--- src/rtl/vc_state_tracker.sv ---
// Per-output-port, per-VC state and credit tracker driving vc_busy for the VC allocator.
// Optional drain watchdog enabled by defining VC_TIMEOUT_EN.
module vc_state_tracker #(
  parameter int unsigned PORT_NUM    = 5,
  parameter int unsigned VC_NUM      = 4,
  parameter int unsigned BUF_DEPTH   = 4,
  parameter int unsigned TIMEOUT_CYC = 255
) (
  input  logic                                    clk,
  input  logic                                    rst_n,
  input  logic [PORT_NUM-1:0]                     alloc_vld,
  input  logic [PORT_NUM-1:0][2:0]                alloc_port,
  input  logic [PORT_NUM-1:0][VC_NUM-1:0]         alloc_vc,
  input  logic [PORT_NUM-1:0]                     flit_vld,
  input  logic [PORT_NUM-1:0][$clog2(VC_NUM)-1:0] flit_vc,
  input  logic [PORT_NUM-1:0]                     flit_tail,
  input  logic [PORT_NUM-1:0]                     credit_vld,
  input  logic [PORT_NUM-1:0][$clog2(VC_NUM)-1:0] credit_vc,
  output logic [PORT_NUM-1:0][VC_NUM-1:0]         vc_busy,
  output logic [PORT_NUM-1:0][VC_NUM-1:0]         vc_credit_ok,
  output logic [PORT_NUM-1:0]                     err_alloc,
  output logic [PORT_NUM-1:0]                     err_credit
);

  localparam int unsigned CrW = $clog2(BUF_DEPTH + 1);
  localparam logic [CrW-1:0] CrMax = CrW'(BUF_DEPTH);
  localparam logic [CrW-1:0] CrOne = CrW'(1);

  typedef enum logic [1:0] {StIdle, StActive, StDrain} vc_state_e;

  vc_state_e             state_q  [PORT_NUM][VC_NUM];
  vc_state_e             state_d  [PORT_NUM][VC_NUM];
  logic [CrW-1:0]        credit_q [PORT_NUM][VC_NUM];
  logic [CrW-1:0]        credit_d [PORT_NUM][VC_NUM];
  logic [PORT_NUM-1:0]   err_alloc_q, err_alloc_d;
  logic [PORT_NUM-1:0]   err_credit_q, err_credit_d;
  logic [PORT_NUM-1:0][VC_NUM-1:0] hit, multi;

`ifdef VC_TIMEOUT_EN
  localparam int unsigned TmoW = $clog2(TIMEOUT_CYC + 1);
  localparam logic [TmoW-1:0] TmoLast = TmoW'(TIMEOUT_CYC - 1);
  localparam logic [TmoW-1:0] TmoOne  = TmoW'(1);
  logic [TmoW-1:0] tmo_q [PORT_NUM][VC_NUM];
  logic [TmoW-1:0] tmo_d [PORT_NUM][VC_NUM];
`endif

  // Out-of-range ports and non-one-hot VC masks never match, so they drop silently.
  always_comb begin
    hit   = '0;
    multi = '0;
    for (int o = 0; o < PORT_NUM; o++) begin
      for (int v = 0; v < VC_NUM; v++) begin
        for (int i = 0; i < PORT_NUM; i++) begin
          if (alloc_vld[i] && $onehot(alloc_vc[i]) && alloc_vc[i][v] &&
              (int'(alloc_port[i]) == o)) begin
            multi[o][v] = multi[o][v] | hit[o][v];
            hit[o][v]   = 1'b1;
          end
        end
      end
    end
  end

  always_comb begin
    logic send, ret, send_ok;
    send         = 1'b0;
    ret          = 1'b0;
    send_ok      = 1'b0;
    err_alloc_d  = err_alloc_q;
    err_credit_d = err_credit_q;
    for (int o = 0; o < PORT_NUM; o++) begin
      for (int v = 0; v < VC_NUM; v++) begin
        send    = flit_vld[o] && (int'(flit_vc[o]) == v);
        ret     = credit_vld[o] && (int'(credit_vc[o]) == v);
        send_ok = send && (state_q[o][v] == StActive) && (credit_q[o][v] != '0);
        state_d[o][v]  = state_q[o][v];
        credit_d[o][v] = credit_q[o][v];

        if (send && !send_ok) err_credit_d[o] = 1'b1;
        // A valid send paired with a return nets to zero and cannot overflow.
        if (send_ok && !ret) begin
          credit_d[o][v] = credit_q[o][v] - CrOne;
        end else if (ret && !send_ok) begin
          if (credit_q[o][v] == CrMax) err_credit_d[o] = 1'b1;
          else                         credit_d[o][v] = credit_q[o][v] + CrOne;
        end

        case (state_q[o][v])
          StIdle: begin
            if (hit[o][v]) begin
              state_d[o][v] = StActive;
              if (multi[o][v]) err_alloc_d[o] = 1'b1;
            end
          end
          StActive: begin
            if (hit[o][v]) err_alloc_d[o] = 1'b1;
            if (send_ok && flit_tail[o]) begin
              state_d[o][v] = (credit_d[o][v] == CrMax) ? StIdle : StDrain;
            end
          end
          StDrain: begin
            if (hit[o][v]) err_alloc_d[o] = 1'b1;
            if (credit_d[o][v] == CrMax) state_d[o][v] = StIdle;
          end
          default: state_d[o][v] = StIdle;
        endcase

`ifdef VC_TIMEOUT_EN
        tmo_d[o][v] = tmo_q[o][v];
        if (state_q[o][v] != StDrain) begin
          tmo_d[o][v] = '0;
        end else if (state_d[o][v] == StDrain) begin
          if (tmo_q[o][v] == TmoLast) begin
            state_d[o][v]   = StIdle;
            credit_d[o][v]  = CrMax;
            err_credit_d[o] = 1'b1;
          end else begin
            tmo_d[o][v] = tmo_q[o][v] + TmoOne;
          end
        end
`endif
      end
    end
  end

  always_ff @(posedge clk) begin
    if (!rst_n) begin
      for (int o = 0; o < PORT_NUM; o++) begin
        for (int v = 0; v < VC_NUM; v++) begin
          state_q[o][v]  <= StIdle;
          credit_q[o][v] <= CrMax;
`ifdef VC_TIMEOUT_EN
          tmo_q[o][v]    <= '0;
`endif
        end
      end
      err_alloc_q  <= '0;
      err_credit_q <= '0;
    end else begin
      state_q      <= state_d;
      credit_q     <= credit_d;
`ifdef VC_TIMEOUT_EN
      tmo_q        <= tmo_d;
`endif
      err_alloc_q  <= err_alloc_d;
      err_credit_q <= err_credit_d;
    end
  end

  always_comb begin
    for (int o = 0; o < PORT_NUM; o++) begin
      for (int v = 0; v < VC_NUM; v++) begin
        vc_busy[o][v]      = (state_q[o][v] != StIdle);
        vc_credit_ok[o][v] = (credit_q[o][v] != '0);
      end
    end
  end

  assign err_alloc  = err_alloc_q;
  assign err_credit = err_credit_q;

endmodule

--- config.mk ---
export PLATFORM = ihp-sg13g2
export DESIGN_NAME = vc_state_tracker
export DESIGN_NICKNAME = d
export VERILOG_FILES = /design/src/rtl/vc_state_tracker.sv
export SDC_FILE = /design/constraint.sdc
export NUM_CORES = 1
export LEC_CHECK = 0
export BUFFER_PORTS_ARGS = -buffer_cell sg13g2_buf_2
export CORE_MARGIN = 20
export CORE_UTILIZATION = 49
export CTS_CLUSTER_DIAMETER = 100
export DETAILED_ROUTE_END_ITERATION = 10
export PLACE_DENSITY = 0.8
export SKIP_CTS_REPAIR_TIMING = 1
export SLEW_MARGIN = 5
export SYNTH_ARGS = -nofsm -noshare
export SYNTH_HDL_FRONTEND = slang
export SYNTH_SLANG_ARGS = --single-unit
--- constraint.sdc ---
create_clock -name clk -period 1.2 [get_ports clk]
set_clock_uncertainty 0.15 [all_clocks]
set_input_delay 0.12 -clock clk [delete_from_list [all_inputs] [get_ports clk]]
set_output_delay 0.12 -clock clk [all_outputs]
set_load 0.01 [all_outputs]
# After elaboration in Yosys (flattened, before gate mapping)
# Index checks and enable logic that the tools add are counted.
[totals]
ff_bits = 110
in_bits = 77
elab_cells = 1292
[op_classes]
addsub = 55
eq_ne = 195
n_mux = 500
n_bitwise = 60
n_reduce_logical = 440
[op_table]
columns = ["cell", "n"]
rows = [
  ["$mux W1", 320],
  ["$logic_and A1 B1 Y1", 285],
  ["$mux W3", 60],
  ["$eq A3 B3 Y1 const B", 55],
  ["$mux W2", 80],
  ["$pmux W2 S3", 20],
  ["$eq A2 B2 Y1 const B", 40],
  ["$ne A2 B2 Y1 const B", 40],
  ["$add A3 B1 Y3 const B", 20],
  ["$eq A2 B1 Y1 const B", 30],
  ["$logic_not A2 Y1", 30],
  ["$or A1 B1 Y1", 60],
  ["$reduce_and A3 Y1", 20],
  ["$reduce_bool A3 Y1", 20],
  ["$sub A3 B1 Y3 const B", 20],
  ["$logic_not A1 Y1", 40],
  ["$ne A2 B1 Y1 const B", 20],
  ["$pmux W1 S2", 20],
  ["$reduce_bool A2 Y1", 20],
  ["$reduce_or A2 Y1", 20],
  ["$add A1 B1 Y2", 10],
  ["$add A2 B2 Y3", 5],
  ["$eq A3 B1 Y1 const B", 5],
  ["$eq A3 B2 Y1 const B", 5],
  ["$logic_not A3 Y1", 5],
]

# Longest topological paths before layout
# Gate-level depths: netlist (run 1).
[logic_depth]
word_depth = 26
depth_mapped = 10
mapped_depth_nobuf = 7

# Worst setup path after synthesis (run 1)
# OpenSTA, ideal clock, no wires.
[synth_timing]
path_kind = "register to register"
startpoint = "register credit_q[51] (netlist bit)"
endpoint = "register credit_q[53] (netlist bit)"
setup_time_ns = 0.125
arrival_time_ns = 1.047
t_required_ns = 0.925
slack_ns = -0.122
stages_incl_launch_ff = 11
path_buffers = 3
synth_period_minus_slack_ns = 1.322
cell_sequence = "dfrbpq_1 > buf_2 > nor3_1 > or4_1 > buf_2 > or2_1 > buf_4 > nor3_1 > nand2b_1 > xnor2_1 > nand2_1"
[synth_via]
elab_chain_cells = 6
word_cells_on_any_way = 11
cone_classes = "add/sub: 2; eq/ne: 1; mux: 3; reduce/logical: 5"
[synth_rtl]
columns = ["element", "line_no", "text"]
rows = [
  ["start: declaration", "33", "logic [CrW-1:0] credit_q [PORT_NUM][VC_NUM];"],
  ["start signal: indexed assignment", "131", "credit_q[o][v] <= CrMax;"],
  ["start signal: assignment", "141", "credit_q <= credit_d;"],
  ["parallel branches: the longest is 5 deep, another holds $add A3 B1 Y3", "n/a", ""],
  ["$mux W3 *", "81", "if (send_ok && !ret) begin"],
]
# Mark *: on every way between the ends.
# A chain may end at the register's enable or synchronous reset.

# Final worst setup path (run 1)
[layout_timing]
startpoint = "register state_q[38] (netlist bit)"
endpoint = "register credit_q[59] (netlist bit)"
[layout_via]
elab_chain_cells = 7
word_cells_on_any_way = 8
cone_classes = "eq/ne: 1; mux: 2; reduce/logical: 5"
[layout_rtl]
columns = ["element", "line_no", "text"]
rows = [
  ["start: declaration", "31", "vc_state_e state_q [PORT_NUM][VC_NUM];"],
  ["start signal: indexed assignment", "130", "state_q[o][v] <= StIdle;"],
  ["start signal: assignment", "140", "state_q <= state_d;"],
  ["$eq A2 B1 Y1 *", "75", "send_ok = send && (state_q[o][v] == StActive) && (credit_q[o][v] != '0);"],
  ["$logic_and A1 B1 Y1 * (2 in a row)", "75", ""],
  ["$logic_not A1 Y1", "83", "end else if (ret && !send_ok) begin"],
  ["$logic_and A1 B1 Y1", "83", ""],
  ["$mux W3", "83", ""],
  ["$mux W3 *", "81", ""],
]
# Every way passes the cells marked *; elsewhere a longest branch is shown, timed or not.

==> metrics.txt, run 1 <==
mapped cell area=about 0.018 mm2; later-pin clock latency in the skew report=0.31 ns; area of the multi-input gates=0.0120 mm2; Die ar.=0.0549 mm2; DRT Wirelength=50400 um; # diodes=0; post-route worst setup slack=-0.105 ns; crit-path max FO=5; final setup fails=47; Reg area=0.00545 mm2; critical path arrival=1.34 ns; Synth cell types=43; Synth Area per Inst=between 10 and 15 um2; setup tns final=-1.75 ns; routed wl Metal4=roughly 4600 um; sequential area share after synthesis=29.2%; GRT Overall Usage=11.3%; Wirelength per Cell=23.8 um; most common cell after layout, fill and taps aside=buf_1; clk sink count=110; CP max stage delay=0.19 ns; hold_ws=-0.00339 ns; Reg clk slew, reported paths=0.03 ns; Design Area, Final=0.0253 mm2; WP data required=1.24 ns; wire length on Metal2=25900 um; IO buf count=126; largest net degree at the start of global routing=17; Worst setup SP type=register; Synth Instances=1407; Tcrit/Tclk final=109%; Vias/cell=6.06; PwrDens=362 mW/mm2; Crit Path Category=register to register; slowest cell on the critical path=dfrbpq_2; gr ovfl total=0; RSZ-0062 raised after global routing=yes; delay-heaviest family, CP=simple AND/OR/NAND/NOR gates; Initial Util=around half; Slew Limit Headroom=just under 90%; outcome=complete, but fails checks; critical path's most frequent cell=nor2b_2; Fin. Hold Viols=1; Post-DRT Antenna Nets=0; Max Slew Vio Count=0; Initial DRC Count=1173; Final HPWL DP=between 30000 and 40000 um; Synthesis Warnings=1; Max-Cap Viols=0; TritonCTS buffer count=17; CTS tree=built; RD Place Congestion=0.557; CP bufs+invs=1; Fmax=0.766 GHz; Tapcells=0; chip width=roughly 230 um; Metal3 WL=19800 um; root cell of the clock tree=buf_8; Worst VDD drop=32.6 mV; core area=0.0367 mm2; CP endpoint kind=register; fin nets=between 2000 and 2500; CTS Buffer Depth=2; htree depth=4; Layout area overhead=37.1%; Rows=50; commonest cells after routing, fill and taps aside=buf_1, buf_2, nor2_1, tiehi, nand2_1; minimum clock period=1.30 ns; DR vias=between 10000 and 15000; Chip Height=234 um; vias in the first global route=11600; Main synth FF type=dfrbpq_1; CP Cell Sequence=nor2b_2, nand2b_2, nor4_2, buf_2, nor2b_2, a22oi_1, xor2_1, nand2_1; HP Class=input port to register; flops & latches, synth=110; max-fanout violation count=1; placed cell areas=0.0232 mm2; DRC viols=0; TritonRoute pass-1 iters=5; Worst Tran Pin Value=roughly 0.28 ns; filler cell count=1807; share of cells above drive strength 1=22.2%; initial antenna violation count=0; violated checks=negative hold slack, max-fanout violations, negative setup slack; Leak Pwr=slightly below 900 nW; first-pass GRT wire length=between 70000 and 80000 um; num ports=between 100 and 150
-- power by group --
part           switching [W]  internal (W)
combinational       0.000548      0.000429
clock                0.00115       0.00213
sequential         0.0000149       0.00491
-- worst paths after layout --
path,startpoint,to,slack (ns),cells past startpoint
worst max-delay path,state_q[38],credit_q[59],-0.10,8
worst min-delay path,flit_vld[4],err_credit[4],-0.003,4
worst min register to register,state_q[9],state_q[8],0.17,1
worst max register to register,state_q[38],credit_q[59],-0.10,8
-- flip-flops by register name, indices dropped and copies added (netlist names) --
| register | cells |
|---|---|
| credit_q | 60 |
| err_credit | 5 |
| err_alloc | 5 |
| state_q | 40 |
-- routing by layer --
metal   global-route usage (%)  part of all wire, %
Metal2                    29.8                   51
Metal3                    16.4                   39
Metal4                   0.689                  9.1
Metal5                       0                 0.18
-- worst min-delay path: stages --
cell     delay (ns)
buf_2          0.07
o21ai_1        0.05
nand4_1        0.05
and2_1         0.09
-- cell families (layout without fill, tap and decap cells) --
family	count (synthesis)	in the layout	synth area share, %
buffers and inverters	176	776	9.07
multiplexers	6	6	0.589
XOR/XNOR	47	47	3.69
AO/OA/AOI/OAI	278	278	15.9
other	1	110	0.0393
flip-flops	110	110	29.2
AND/OR/NAND/NOR	789	789	41.6
-- cell type report --
type / instances / share of cell area, %
clock buffer: 30 / 3.33
multi-input combinational: 1120 / 47.2
clock inverter: 2 / 0.0429
tie: 110 / 3.15
timing repair buffer: 680 / 23.3
sequential: 110 / 21.5
inverter: 64 / 1.46
-- synthesized netlist by cell type, types with 23 or more instances --
| cell | n | share of area, % |
|---|---|---|
| nor4_1 | 38 | 2.2 |
| nand4_1 | 29 | 1.7 |
| nor4_2 | 23 | 2.7 |
| nand2b_1 | 86 | 4.2 |
| buf_4 | 31 | 2.4 |
| a22oi_1 | 42 | 2.5 |
| nor2b_1 | 29 | 1.4 |
| nand3b_1 | 46 | 3.2 |
| buf_2 | 42 | 2.1 |
| xnor2_1 | 33 | 2.6 |
| nand2_1 | 123 | 4.8 |
| and2_1 | 38 | 1.9 |
| nor3_1 | 58 | 2.8 |
| a21o_1 | 35 | 2.4 |
| a21oi_1 | 69 | 3.4 |
| nand3_1 | 80 | 3.9 |
| dfrbpq_1 | 110 | 29 |
| inv_1 | 63 | 1.9 |
| or2_1 | 40 | 2.0 |
| buf_1 | 27 | 1.1 |
| o21ai_1 | 94 | 4.6 |
| nor2_1 | 116 | 4.6 |
| a221oi_1 | 37 | 2.9 |
-- metrics by stage --
step / hold slack, ns / instances / power (W) / util (%) / worst slack (ns)
after global placement: 0.140 / 2015 / 0.00582 / 63.3 / -0.295
final: -0.00339 / 2116 / 0.00918 / 69.2 / -0.105
after floorplan: 0.0815 / 1516 / 0.00545 / - / -0.0855
after CTS: -0.169 / 2047 / 0.00913 / 65.6 / -0.105
after global routing: 0.00607 / 2116 / 0.00946 / 69.2 / -0.207
after detailed placement: 0.159 / 2015 / 0.00585 / 63.3 / -0.353
Power figures use the tool's default switching activity.
==> inputs of run 2 (changes only) <==
--- a/config.mk
+++ b/config.mk
@@ -11,6 +11,7 @@
 export CTS_CLUSTER_DIAMETER = 100
 export DETAILED_ROUTE_END_ITERATION = 10
 export PLACE_DENSITY = 0.8
+export REMOVE_ABC_BUFFERS = 1
 export SKIP_CTS_REPAIR_TIMING = 1
 export SLEW_MARGIN = 5
 export SYNTH_ARGS = -nofsm -noshare
==> constraint.sdc (replaced) <==
create_clock -name clk -period 1.1 [get_ports clk]
set_clock_uncertainty 0.15 [all_clocks]
set_input_delay 0.11 -clock clk [delete_from_list [all_inputs] [get_ports clk]]
set_output_delay 0.11 -clock clk [all_outputs]
set_load 0.01 [all_outputs]
==> run 2 against run 1 <==
Against the previous run: the run ends with max-fanout violations, negative setup slack unresolved; utilization grew 4.4 points; setup slack worse by 0.28 ns; largest power group unchanged; combinational power grew 19%; critical path depth shrank 1; final area rose by 6.4%; hold slack gained 0.028 ns; final cell count rose by 4.5%; first-iteration DRC count increased by 21%; die area is the same; maximum frequency shrank 12%; via count rose by 9.2%; clock power increased by 6%.
==> metrics.txt, run 2 (synthesis results as in run 1) <==
Die ar.=0.0549 mm2 (unchanged); TritonRoute pass-1 iters=5 (unchanged); chip width=234 um (unchanged); Layout area overhead=46.0% (was 37.1%); TritonCTS buffer count=17 (unchanged); max-fanout violation count=1 (unchanged); Fmax=0.676 GHz (was 0.766 GHz); final setup fails=123 (was 47); vias in the first global route=11900 (was 11600); Worst setup SP type=register (unchanged); Crit Path Category=register to register (unchanged); Chip Height=234 um (unchanged); htree depth=4 (unchanged); Metal3 WL=21300 um (was 19800 um); Design Area, Final=0.0270 mm2 (was 0.0253 mm2); initial antenna violation count=0 (unchanged); commonest cells after routing, fill and taps aside=buf_1, buf_2, tiehi (was buf_1, buf_2, nor2_1, tiehi, nand2_1); CP Cell Sequence=nor2b_2, nand2b_1, nor4_2, nor2b_1, a22oi_1, xor2_1, nand2_1 (was nor2b_2, nand2b_2, nor4_2, buf_2, nor2b_2, a22oi_1, xor2_1, nand2_1); Initial Util=50.4% (unchanged); total power=0.0100 W (was 0.00918 W); Leak Pwr=838 nW (was 870 nW); Largest register FFs=60 (unchanged); slowest cell on the critical path=nor4_2 (was dfrbpq_2); root cell of the clock tree=buf_8 (unchanged); Worst VDD drop=20.1 mV (was 32.6 mV); Final HPWL DP=40500 um (was 39300 um); biggest regs=credit_q x60, state_q x40 (unchanged); GRT Overall Usage=11.6% (was 11.3%); wire length on Metal2=28500 um (was 25900 um); most common cell after layout, fill and taps aside=buf_1 (unchanged); Tapcells=0 (unchanged); Worst Tran Pin Value=0.305 ns (was 0.281 ns); share of cells above drive strength 1=26.8% (was 22.2%); RD Place Congestion=0.547 (was 0.557); Slew Limit Headroom=87.8% (was 88.8%); Max-Cap Viols=0 (unchanged); Initial DRC Count=1414 (was 1173); critical path arrival=1.52 ns (was 1.34 ns); placed cell areas=0.0235 mm2 (was 0.0232 mm2); Max Slew Vio Count=0 (unchanged); first-pass GRT wire length=75800 um (was 73800 um); fin nets=2288 (was 2180); Vias/cell=6.34 (was 6.06); routed wl Metal4=7540 um (was 4580 um); CP bufs+invs=0 (was 1); Wirelength per Cell=26.0 um (was 23.8 um); RSZ-0062 raised after global routing=yes (unchanged); violated checks=max-fanout violations, negative setup slack (was negative hold slack, max-fanout violations, negative setup slack); IO buf count=126 (unchanged); later-pin clock latency in the skew report=0.31 ns (about the same); minimum clock period=1.48 ns (was 1.30 ns); Finished Layout Cells=2211 (was 2116); Top reg by flops=credit_q (unchanged); crit-path max FO=4 (was 5); CP endpoint kind=register (unchanged); Rows=50 (unchanged); # diodes=0 (unchanged); num ports=127 (unchanged); Tcrit/Tclk final=135% (was 109%); DRT Wirelength=57500 um (was 50400 um); hold_ws=0.0246 ns (was -0.00339 ns); gr ovfl total=0 (unchanged); CP max stage delay=0.28 ns (was 0.19 ns); HP Class=input port to register (unchanged); clk sink count=110 (unchanged); Reg clk slew, reported paths=0.03 ns (about the same); DRC viols=0 (unchanged); CTS tree=built (unchanged); CTS Buffer Depth=2 (unchanged); placed instance count=2092 (was 2015); WP data required=1.14 ns (was 1.24 ns); post-route worst setup slack=-0.380 ns (was -0.105 ns); DR vias=14000 (was 12800); PwrDens=371 mW/mm2 (was 362 mW/mm2); largest net degree at the start of global routing=17 (unchanged); delay-heaviest family, CP=simple AND/OR/NAND/NOR gates (unchanged); core area=0.0367 mm2 (unchanged); Fin. Hold Viols=0 (was 1); Post-DRT Antenna Nets=0 (unchanged); outcome=complete, but fails checks (unchanged)
==> run 2: cell types whose count changed in the layout (fill, tap and decap cells not counted), moves of 13 or more <==
cell | previous run | this run
dfrbpq_1 | 76 | 51
buf_8 | 28 | 63
dfrbpq_2 | 34 | 59
buf_2 | 211 | 226
buf_1 | 436 | 481
inv_1 | 58 | 45
==> run 2: worst min-delay path: cells and delay by family <==
kind            cells  cell delay [ns]
simple gates        1             0.10
buf+inv             1             0.07
compound gates      2             0.17
==> run 2: path summary, 6_finish.rpt <==
check / start / end / slack, ns / depth (start not counted)
worst max-delay path: state_q[38] / credit_q[59] / -0.38 / 7
worst min-delay path: flit_tail[0] / state_q[39] / 0.02 / 4
worst max register to register: state_q[38] / credit_q[59] / -0.38 / 7
worst min register to register: err_credit[1] / err_credit[1] / 0.18 / 2
==> run 2: cell type report <==
class / count / area [um2]
Timing Repair Buffer: 788 / 7350
Multi-Input combinational cell: 1120 / 12200
Clock buffer: 17 / 749
Inverter: 64 / 419
Clock inverter: 2 / 10.9
Fill cell: 1545 / 9670
Sequential cell: 110 / 5500
Tie cell: 110 / 798
==> run 2: through the flow <==
stage / util, % / TNS, ns / setup slack (ns)
after floorplan: - / -11.80 / -0.431
after global placement: 64.2 / -17.61 / -0.364
after detailed placement: 64.2 / -21.87 / -0.394
after CTS: 66.3 / -15.79 / -0.351
after global routing: 73.6 / -22.95 / -0.462
final: 73.6 / -14.63 / -0.380
==> run 2: layer usage <==
layer | up-vias | track usage, % | part of all wire, %
Metal2 | 6345 | 30.9 | 50
Metal4 | 17 | 1.21 | 13
Metal3 | 1122 | 16.2 | 37
Metal5 | - | 0.0190 | 0.20
Metal1 | 6530 | - | -
==> run 2: report_power, final <==
group	total, W	internal [W]	switching [W]
clock network	0.00346	0.00219	0.00127
registers	0.00538	0.00537	0.0000178
logic	0.00116	0.000504	0.000651
total	0.0100	0.00806	0.00194
==> inputs of run 3 (changes only) <==
--- a/config.mk
+++ b/config.mk
@@ -10,6 +10,7 @@
 export CORE_UTILIZATION = 49
 export CTS_CLUSTER_DIAMETER = 100
 export DETAILED_ROUTE_END_ITERATION = 10
+export GPL_TIMING_DRIVEN = 0
 export PLACE_DENSITY = 0.8
 export REMOVE_ABC_BUFFERS = 1
 export SKIP_CTS_REPAIR_TIMING = 1
@@ -17,3 +18,4 @@
 export SYNTH_ARGS = -nofsm -noshare
 export SYNTH_HDL_FRONTEND = slang
 export SYNTH_SLANG_ARGS = --single-unit
+export TNS_END_PERCENT = 10
==> run 3 against run 2 <==
Against the previous run: the run ends with negative hold slack, max-fanout violations, negative setup slack unresolved; sequential share of layout area up 4.8 points; non-clock buffer count shrank 509; clock power fell by 2%; global-route usage shrank 1.6 points; first-iteration DRC count decreased by 41%; register-to-register slack gained 0.11 ns; via count fell by 21%; hold slack worse by 0.040 ns; sequential power barely moved; critical path type unchanged.
==> metrics.txt, run 3 (synthesis results as in run 1) <==
outcome=complete, but fails checks (unchanged); violated checks=negative hold slack, max-fanout violations, negative setup slack (was max-fanout violations, negative setup slack); total power=0.00967 W (was 0.0100 W); Worst Tran Pin Value=0.372 ns (was 0.305 ns); TritonCTS buffer count=17 (unchanged); initial antenna violation count=0 (unchanged); Layout area overhead=18.5% (was 46.0%); commonest cells after routing, fill and taps aside=buf_2, nand2_1, nor2_1 (was buf_1, buf_2, tiehi); dpl ws=-1.35 ns (was -0.394 ns); Leak Pwr=1040 nW (was 838 nW); Tcrit/Tclk final=124% (was 135%); gr ovfl total=0 (unchanged); CP endpoint kind=register (unchanged); slowest cell on the critical path=dfrbpq_2 (was nor4_2); Final HPWL DP=34200 um (was 40500 um); Top reg by flops=credit_q (unchanged); CTS Buffer Depth=2 (unchanged); first-pass GRT wire length=65000 um (was 75800 um); Wirelength per Cell=26.6 um (was 26.0 um); critical path arrival=1.40 ns (was 1.52 ns); WP data required=1.14 ns (about the same); Die ar.=0.0549 mm2 (unchanged); GRT Overall Usage=10.0% (was 11.6%); minimum clock period=1.37 ns (was 1.48 ns); HP Class=input port to register (unchanged); Vias/cell=6.52 (was 6.34); htree depth=4 (unchanged); most common cell after layout, fill and taps aside=buf_2 (was buf_1); crit-path max FO=5 (was 4); biggest regs=credit_q x60, state_q x40 (unchanged); Fmax=0.732 GHz (was 0.676 GHz); max-fanout violation count=1 (unchanged); share of cells above drive strength 1=23.0% (was 26.8%); Slew Limit Headroom=85.2% (was 87.8%); # diodes=0 (unchanged); hold_ws=-0.0154 ns (was 0.0246 ns); Max-Cap Viols=0 (unchanged); largest net degree at the start of global routing=17 (unchanged); CP max stage delay=0.21 ns (was 0.28 ns); RD Place Congestion=0.532 (was 0.547); PwrDens=441 mW/mm2 (was 371 mW/mm2); CP bufs+invs=1 (was 0); filler cell count=2014 (was 1545); vias in the first global route=9999 (was 11900); post-route worst setup slack=-0.267 ns (was -0.380 ns); TritonRoute pass-1 iters=5 (unchanged); Fin. Hold Viols=1 (was 0); root cell of the clock tree=buf_8 (unchanged); CTS tree=built (unchanged); Worst VDD drop=23.6 mV (was 20.1 mV); core area=0.0367 mm2 (unchanged); Design Area, Final=0.0219 mm2 (was 0.0270 mm2); Max Slew Vio Count=0 (unchanged); Worst setup SP type=register (unchanged); CP Cell Sequence=nor2b_2, nand2b_1, nor4_2, buf_2, nor2b_2, a22oi_1, xor2_1, nand2_1 (was nor2b_2, nand2b_1, nor4_2, nor2b_1, a22oi_1, xor2_1, nand2_1); IO buf count=126 (unchanged); Tapcells=0 (unchanged); delay-heaviest family, CP=simple AND/OR/NAND/NOR gates (unchanged); Initial DRC Count=839 (was 1414); placed cell areas=0.0194 mm2 (was 0.0235 mm2); Rows=50 (unchanged); chip width=234 um (unchanged); clk sink count=110 (unchanged); later-pin clock latency in the skew report=0.30 ns (was 0.31 ns); DRT Wirelength=45300 um (was 57500 um); critical path's most frequent cell=nor2b_2; Post-DRT Antenna Nets=0 (unchanged); Reg clk slew, reported paths=0.03 ns (about the same); Crit Path Category=register to register (unchanged); DRC viols=0 (unchanged); Initial Util=50.4% (unchanged); final setup fails=103 (was 123); Util after Layout=59.8% (was 73.6%); fin nets=1779 (was 2288); DR vias=11100 (was 14000); RSZ-0062 raised after global routing=yes (unchanged); num ports=127 (unchanged); Chip Height=234 um (unchanged); Largest register FFs=60 (unchanged)
[run 3: cell count changes in the layout (fill, tap and decap cells not counted), moves of 10 or more]
| cell | before | now |
|---|---|---|
| a21oi_2 | 18 | 6 |
| buf_1 | 481 | 96 |
| buf_8 | 63 | 12 |
| nor3_1 | 24 | 36 |
| a21oi_1 | 52 | 64 |
| nand2_2 | 25 | 11 |
| nor4_2 | 42 | 32 |
| nor4_1 | 19 | 29 |
| nand2_1 | 100 | 114 |
| buf_2 | 226 | 146 |
| inv_1 | 45 | 56 |
| nor3_2 | 48 | 36 |
[run 3: cell type report]
class / instances / area (um2) / area share (%)
Multi-Input combinational cell: 1120 / 11800 / 53.8
Clock inverter: 2 / 10.9 / 0.0497
Inverter: 64 / 374 / 1.71
Clock buffer: 17 / 749 / 3.42
Tie cell: 110 / 798 / 3.65
Sequential cell: 110 / 5500 / 25.1
Timing Repair Buffer: 279 / 2680 / 12.3
[run 3: worst reg2reg max path: cells and delay by family (launching register included)]
family,cells,stage delay [ns]
compound gates,1,0.10
xor+xnor,1,0.13
buf+inv,1,0.14
flops,1,0.21
simple gates,5,0.52
[run 3: report_power, final]
part	switching [W]	internal [W]
logic	0.000530	0.000343
registers	0.0000236	0.00537
clock network	0.00122	0.00219
total	0.00177	0.00790
[run 3: final timing paths]
path / slack (ns) / startpoint / end / cells after the start
max: -0.27 / state_q[38] / credit_q[59] / 8
max reg2reg: -0.27 / state_q[38] / credit_q[59] / 8
min: -0.02 / flit_tail[3] / state_q[13] / 5
min reg2reg: 0.16 / state_q[21] / state_q[20] / 1
[run 3: stage by stage]
step           instances  setup TNS (ns)
6_report            1702          -14.66
5_1_grt             1702          -22.51
4_1_cts             1595          -46.48
3_5_place_dp        1576          -64.58
3_3_place_gp        1530          -52.08
2_1_floorplan       1404          -11.80
[run 3: routing by layer]
metal   vias up  GRT usage [%]  wire (um)
Metal2     5023           25.5      22600
Metal1     5503              -          -
Metal4       13          0.312       3690
Metal3      562           15.4      18900
Metal5        -              0         84
